[src/rtl/camera_feature_head_pkg.sv]
// Shared types and arithmetic helpers for the camera feature head.
// Includes the requantisation and INT8 saturation functions used by the datapath.
package cam_feat_pkg;

   typedef enum logic [1:0] {
      ACCUM = 2'd0,
      NORM  = 2'd1,
      OUT   = 2'd2
   } state_e;

   localparam int INT8_MAX = 127;
   localparam int INT8_MIN = -128;

   function automatic int npix(input int h, input int w);
      return h * w;
   endfunction

   function automatic int cnt_w(input int n);
      return (n > 1) ? $clog2(n) : 1;
   endfunction

   function automatic logic [7:0] sat_int8(input logic signed [31:0] v);
      logic [7:0] res;
      if (v > 32'sd127) begin
         res = 8'h7F;
      end else if (v < -32'sd128) begin
         res = 8'h80;
      end else begin
         res = v[7:0];
      end
      return res;
   endfunction

   // ReLU, then right shift, then clamp to the positive INT8 range.
   function automatic logic [7:0] requant(input logic signed [31:0] acc, input logic [3:0] shift);
      logic [31:0] r;
      logic [7:0]  res;
      if (acc[31]) begin
         r = 32'd0;
      end else begin
         r = 32'(acc);
      end
      r = r >> shift;
      if (r > 32'd127) begin
         res = 8'd127;
      end else begin
         res = r[7:0];
      end
      return res;
   endfunction

endpackage

[src/rtl/camera_feature_head_bn_lane.sv]
// Combinational batch-norm lane: y = sat(((x - mean) * inv_std * gamma) >>> FRAC + beta).
// A single lane is shared by all channels; the caller selects the channel.
module cam_bn_lane
   import cam_feat_pkg::*;
#(
   parameter int FRAC = 6
) (
   input  logic [7:0] x_i,
   input  logic [7:0] mean_i,
   input  logic [7:0] inv_std_i,
   input  logic [7:0] gamma_i,
   input  logic [7:0] beta_i,
   output logic [7:0] y_o
);

   logic signed [8:0]  d_s;
   logic signed [17:0] p_s;
   logic signed [25:0] s_s;
   logic signed [25:0] t_s;
   logic signed [31:0] y_s;

   // x is 0..127 and mean is signed, so the difference always fits 9 signed bits
   assign d_s = signed'({1'b0, x_i}) - 9'(signed'(mean_i));
   assign p_s = 18'(d_s) * signed'(18'({1'b0, inv_std_i}));
   assign s_s = 26'(p_s) * 26'(signed'(gamma_i));
   assign t_s = s_s >>> FRAC;
   assign y_s = 32'(t_s) + 32'(signed'(beta_i));
   assign y_o = sat_int8(y_s);

endmodule

[src/rtl/camera_feature_head.sv]
// Streaming post-convolution head: ReLU + requant + global max pool per pixel,
// then per-channel batch-norm serialised one channel per cycle into an INT8 vector.
module camera_feature_head
   import cam_feat_pkg::*;
#(
   parameter int C     = 32,
   parameter int ACC_W = 16,
   parameter int H     = 16,
   parameter int W     = 8,
   parameter int FRAC  = 6
) (
   input  logic               clk,
   input  logic               rst_n,
   input  logic               s_valid,
   output logic               s_ready,
   input  logic [C*ACC_W-1:0] s_data,
   input  logic               s_last,
   input  logic [3:0]         quant_shift,
   input  logic [C*8-1:0]     bn_gamma,
   input  logic [C*8-1:0]     bn_beta,
   input  logic [C*8-1:0]     bn_mean,
   input  logic [C*8-1:0]     bn_inv_std,
   output logic               m_valid,
   input  logic               m_ready,
   output logic [C*8-1:0]     m_data,
   output logic               frame_err
);

   localparam int NPIX = npix(H, W);
   localparam int PCW  = cnt_w(NPIX);
   localparam int CIW  = cnt_w(C);

   state_e           state_q, state_d;
   logic [PCW-1:0]   pix_cnt_q, pix_cnt_d;
   logic [CIW-1:0]   ch_idx_q, ch_idx_d;
   logic [C*8-1:0]   max_q, max_d;
   logic [C*8-1:0]   m_data_q, m_data_d;
   logic             m_valid_q, m_valid_d;
   logic             frame_err_q, frame_err_d;
   logic [C*8-1:0]   max_upd_s;
   logic             beat_s;
   logic [7:0]       lane_y_s;

   assign s_ready   = (state_q == ACCUM);
   assign beat_s    = s_valid && (state_q == ACCUM);
   assign m_valid   = m_valid_q;
   assign m_data    = m_data_q;
   assign frame_err = frame_err_q;

   // First pixel of a frame overwrites the running max, which clears any stale frame.
   for (genvar g = 0; g < C; g++) begin : g_pool
      logic [7:0] q_s;
      assign q_s = requant(32'(signed'(s_data[g*ACC_W +: ACC_W])), quant_shift);
      assign max_upd_s[g*8 +: 8] =
         ((pix_cnt_q == {PCW{1'b0}}) || (q_s > max_q[g*8 +: 8])) ? q_s : max_q[g*8 +: 8];
   end

   cam_bn_lane #(.FRAC(FRAC)) u_bn_lane (
      .x_i       (max_q[ch_idx_q*8 +: 8]),
      .mean_i    (bn_mean[ch_idx_q*8 +: 8]),
      .inv_std_i (bn_inv_std[ch_idx_q*8 +: 8]),
      .gamma_i   (bn_gamma[ch_idx_q*8 +: 8]),
      .beta_i    (bn_beta[ch_idx_q*8 +: 8]),
      .y_o       (lane_y_s)
   );

   // Next-state logic for framing, pooling, normalisation and output handshake.
   always_comb begin
      state_d     = state_q;
      pix_cnt_d   = pix_cnt_q;
      ch_idx_d    = ch_idx_q;
      max_d       = max_q;
      m_data_d    = m_data_q;
      m_valid_d   = m_valid_q;
      frame_err_d = 1'b0;
      case (state_q)
         ACCUM: begin
            if (beat_s) begin
               max_d = max_upd_s;
               if (pix_cnt_q == PCW'(NPIX - 1)) begin
                  pix_cnt_d   = {PCW{1'b0}};
                  ch_idx_d    = {CIW{1'b0}};
                  state_d     = NORM;
                  frame_err_d = !s_last;
               end else if (s_last) begin
                  pix_cnt_d   = {PCW{1'b0}};
                  frame_err_d = 1'b1;
               end else begin
                  pix_cnt_d = pix_cnt_q + PCW'(1);
               end
            end else begin
               pix_cnt_d = pix_cnt_q;
            end
         end
         NORM: begin
            m_data_d[ch_idx_q*8 +: 8] = lane_y_s;
            if (ch_idx_q == CIW'(C - 1)) begin
               ch_idx_d  = {CIW{1'b0}};
               m_valid_d = 1'b1;
               state_d   = OUT;
            end else begin
               ch_idx_d = ch_idx_q + CIW'(1);
            end
         end
         OUT: begin
            if (m_ready) begin
               m_valid_d = 1'b0;
               state_d   = ACCUM;
            end else begin
               m_valid_d = 1'b1;
            end
         end
         default: begin
            state_d = ACCUM;
         end
      endcase
   end

   // State and datapath registers; reset discards any partial frame or pending output.
   always_ff @(posedge clk or negedge rst_n) begin
      if (!rst_n) begin
         state_q     <= ACCUM;
         pix_cnt_q   <= {PCW{1'b0}};
         ch_idx_q    <= {CIW{1'b0}};
         max_q       <= {(C*8){1'b0}};
         m_data_q    <= {(C*8){1'b0}};
         m_valid_q   <= 1'b0;
         frame_err_q <= 1'b0;
      end else begin
         state_q     <= state_d;
         pix_cnt_q   <= pix_cnt_d;
         ch_idx_q    <= ch_idx_d;
         max_q       <= max_d;
         m_data_q    <= m_data_d;
         m_valid_q   <= m_valid_d;
         frame_err_q <= frame_err_d;
      end
   end

endmodule

[config.mk]
export PLATFORM = asap7
export DESIGN_NAME = camera_feature_head
export DESIGN_NICKNAME = d
export VERILOG_FILES = /design/src/rtl/camera_feature_head_pkg.sv /design/src/rtl/camera_feature_head_bn_lane.sv /design/src/rtl/camera_feature_head.sv
export SDC_FILE = /design/constraint.sdc
export NUM_CORES = 2
export LEC_CHECK = 0
export BUFFER_PORTS_ARGS = -buffer_cell BUFx3_ASAP7_75t_R
export CAP_MARGIN = 10
export CELL_PAD_IN_SITES_DETAIL_PLACEMENT = 1
export CELL_PAD_IN_SITES_GLOBAL_PLACEMENT = 1
export CORE_AREA = 2 2 59.3 59.5
export CORNER = BC
export DETAILED_ROUTE_END_ITERATION = 7
export DIE_AREA = 0 0 61.3 61.5
export GPL_ROUTABILITY_DRIVEN = 0
export PLACE_DENSITY = 0.71
export SYNTH_ARGS = -nofsm -noshare
export SYNTH_HDL_FRONTEND = slang
export SYNTH_SLANG_ARGS = --single-unit
[constraint.sdc]
# times in ps, capacitances in fF
create_clock -name clk -period 1575 [get_ports clk]
set_clock_uncertainty 20 [all_clocks]
set_input_delay 315 -clock clk [delete_from_list [all_inputs] [get_ports clk]]
set_output_delay 315 -clock clk [all_outputs]
set_load 1 [all_outputs]
==> impl_metrics.yaml <==
yosys:
  synthFlopType: "DFFASRHQNx1"
  seq_area_frac_synth: 0.1868
  synth_xor_xnor_area_share: 0.02711
  synthCells: 9070
  synthArstFlopShare: 1.000
  synth_comb_area_leader: "compound AO/OA/AOI/OAI gates"
  ys_types: 55
  synthAdderAreaFrac: 0.06070
  synth_area_leaders: "DFFASRHQNx1 19%, AO21x1 9.9%, AND2x2 7.8%"
  synthSimpleGateAreaFrac: 0.2856
  synth.avg_cell_area_um2: 0.1110
  netlist_area_um2: 1007
  ys_ff_latch: 496
  yosys_warnings: 1
  yosys.area.top_type_share: 0.1868
  synth_top_area_cell: "DFFASRHQNx1"
  synth_compound_area_frac: 0.3418
hold_path:
  hold_class: "flip-flop to flip-flop"
setup_path:
  crit_type: "primary input to flip-flop"
  cpMaxStageDelayCell: "FAx1"
  critical_path_buf_inv_count: 12
  crit_path_max_fanout: 7
  path_delay_family: "adder cells"
  cpPeakStageDelay_ps: 42
  start_kind: "primary input"
  cp.arrival_ps: 1666
  crit_path_end_kind: "flip-flop"
  required_ps: 1619
  crit_top_cell: "FAx1"
finish:
  regArea_um2: 188.0
  syn_to_final_growth_pct: 20.27
  final_common_cell: "BUFx3"
  multi_input_area_um2: 723.3
  nFillCells: 20817
  final_cell_mix: "2147 x BUFx3, 1104 x AO21x1, 893 x INVx1"
  num_antenna_cells: 0
  final_cells: 11719
  final_cell_area_um2: 1211
  drive_gt1_frac: 0.4569
  nets: 12752
drt:
  drtPass1Iterations: 5
  dr.first_iter.drc_count: 3108
  ant_nets: 0
  avgViaCountPerCell: 8.550
  wl_um: 48990
  vias: 100201
  drc: 0
  routedWlPerCell_um: 4.180
floorplanning:
  die_w_um: 61.30
  core-area_um2: 3276
  rows: 212
  die_area_um2: 3770
  io_pins: 1804
  die_h_um: 61.50
  start_util: 0.3072
placement:
  placed_cells: 11624
  post-place-ws_ps: -144.2
  port-buffer-count: 1803
  dp_hpwl_um: 40870
  place_area_um2: 1186
clock_tree:
  cts-root-buf: "BUFx16f"
  clk_pin_slew_ps: 16
  clkSinkCount: 496
  ctsHoldBuffers: 0
  clock_latency_ps: 80
  cts_buffers: 29
  htreeDepth: 1
  clk_path_buf_depth: 3
  cts_tree: "built"
timing:
  relSlewSlack: -0.1157
  finalHoldViolations: 0
  post-route-min-period_ps: 1622
  grt_setup_unrepaired: "yes"
  fin_crit_sh: 1.030
  clock.fmax_ghz: 0.6164
  worst_pin_slew_ps: 357.0
  final.setup.worst_slack_ps: -47.23
  setup_viol: 256
  drv_slew: 58
grt:
  grtUsageTotal: 0.1468
  grt_pass1_vias: 88816
  grt_first_pass_wirelength_um: 65550
  grt_max_degree: 145
  overflow: 0
outcome:
  outcome: "complete, but fails checks"
  violations: "slew limit, setup timing"
job:
  max_cap_viol_count: 0
==> tightest hold or removal path, delay by kind of cell (launching register included) <==
family | cells | cell delay [ps]
AO/OA/AOI/OAI | 1 | 12
flip-flops | 1 | 43
AND/OR/NAND/NOR | 1 | 7
==> synth_stat cells (206+ instances only) <==
cell type / count
AOI21x1: 206
AO21x1: 1134
OR3x1: 537
NAND2x1: 892
DFFASRHQNx1: 496
OA211x2: 233
MAJx2: 237
INVx1: 902
AND3x1: 283
OR2x2: 206
BUFx2: 759
OA21x2: 685
NOR2x1: 217
AO221x1: 245
AND2x2: 897
==> cells by family (layout without fill, tap and decap cells) <==
family | after synthesis | in the layout
AOI/OAI and AO/OA | 3092 | 3093
and+or+nand+nor | 3232 | 3235
other | 1 | 496
adders and majority gates | 384 | 384
xor gates and xnor gates | 170 | 170
DFF | 496 | 496
buffers and inverters | 1695 | 3207
==> worst paths after layout <==
path	startpoint	to	slack [ps]	depth (start not counted)
worst max-delay path	bn_mean[208]	m_data[116]	-47	61
worst min-delay path	m_data[25]	m_data[25]	29	2
worst max register to register	ch_idx_q[1]	m_data[116]	10	63
worst min register to register	m_data[25]	m_data[25]	29	2
max in group asynchronous	rst_n	max_q[240]	1012	3
min in group asynchronous	rst_n	m_data[175]	221	1
==> timing repair <==
item,4_1_cts,5_1_grt
gates cloned,9,10
pin swaps,59,59
gates resized for setup,92,52
setup buffers,16,8
setup endpoints to repair,249,256
==> cell type report <==
cell class	instances	share of cell area
Tap cell	638	0.01537
Multi-Input combinational cell	6882	0.5974
Clock inverter	15	0.001770
Clock buffer	37	0.01105
Timing Repair Buffer	2250	0.1683
Inverter	905	0.03297
Sequential cell	496	0.1553
Tie cell	496	0.01792
==> sequential cells by signal, indices dropped and copies added, names as in the netlist <==
name and count:
ch_idx_q 5, frame_err 1, m_data 256, m_valid 1, max_q 224, pix_cnt_q 7, state_q 2
==> stage by stage <==
step                  util  setup TNS, ps  hold slack [ps]
floorplan                -         -23764            26.91
global placement    0.3620         -33556            28.33
detailed placement  0.3620         -33685            28.18
CTS                 0.3685          -2891            28.68
global route        0.3695         -17204            29.32
finish              0.3695          -9100            28.73
==> layer usage <==
metal | global-route usage | up-vias | wire (µm)
M1 | - | 34637 | -
M2 | 0.3037 | 55856 | 16100
M3 | 0.2806 | 8259 | 21800
M4 | 0.08199 | 1375 | 7656
M5 | 0.05359 | 52 | 3317
M6 | 0.001801 | 22 | 73
M7 | 0.0008470 | - | 37
Power is not shown: default switching activity piles up to over one toggle a cycle in this logic, so the estimate is an artifact.
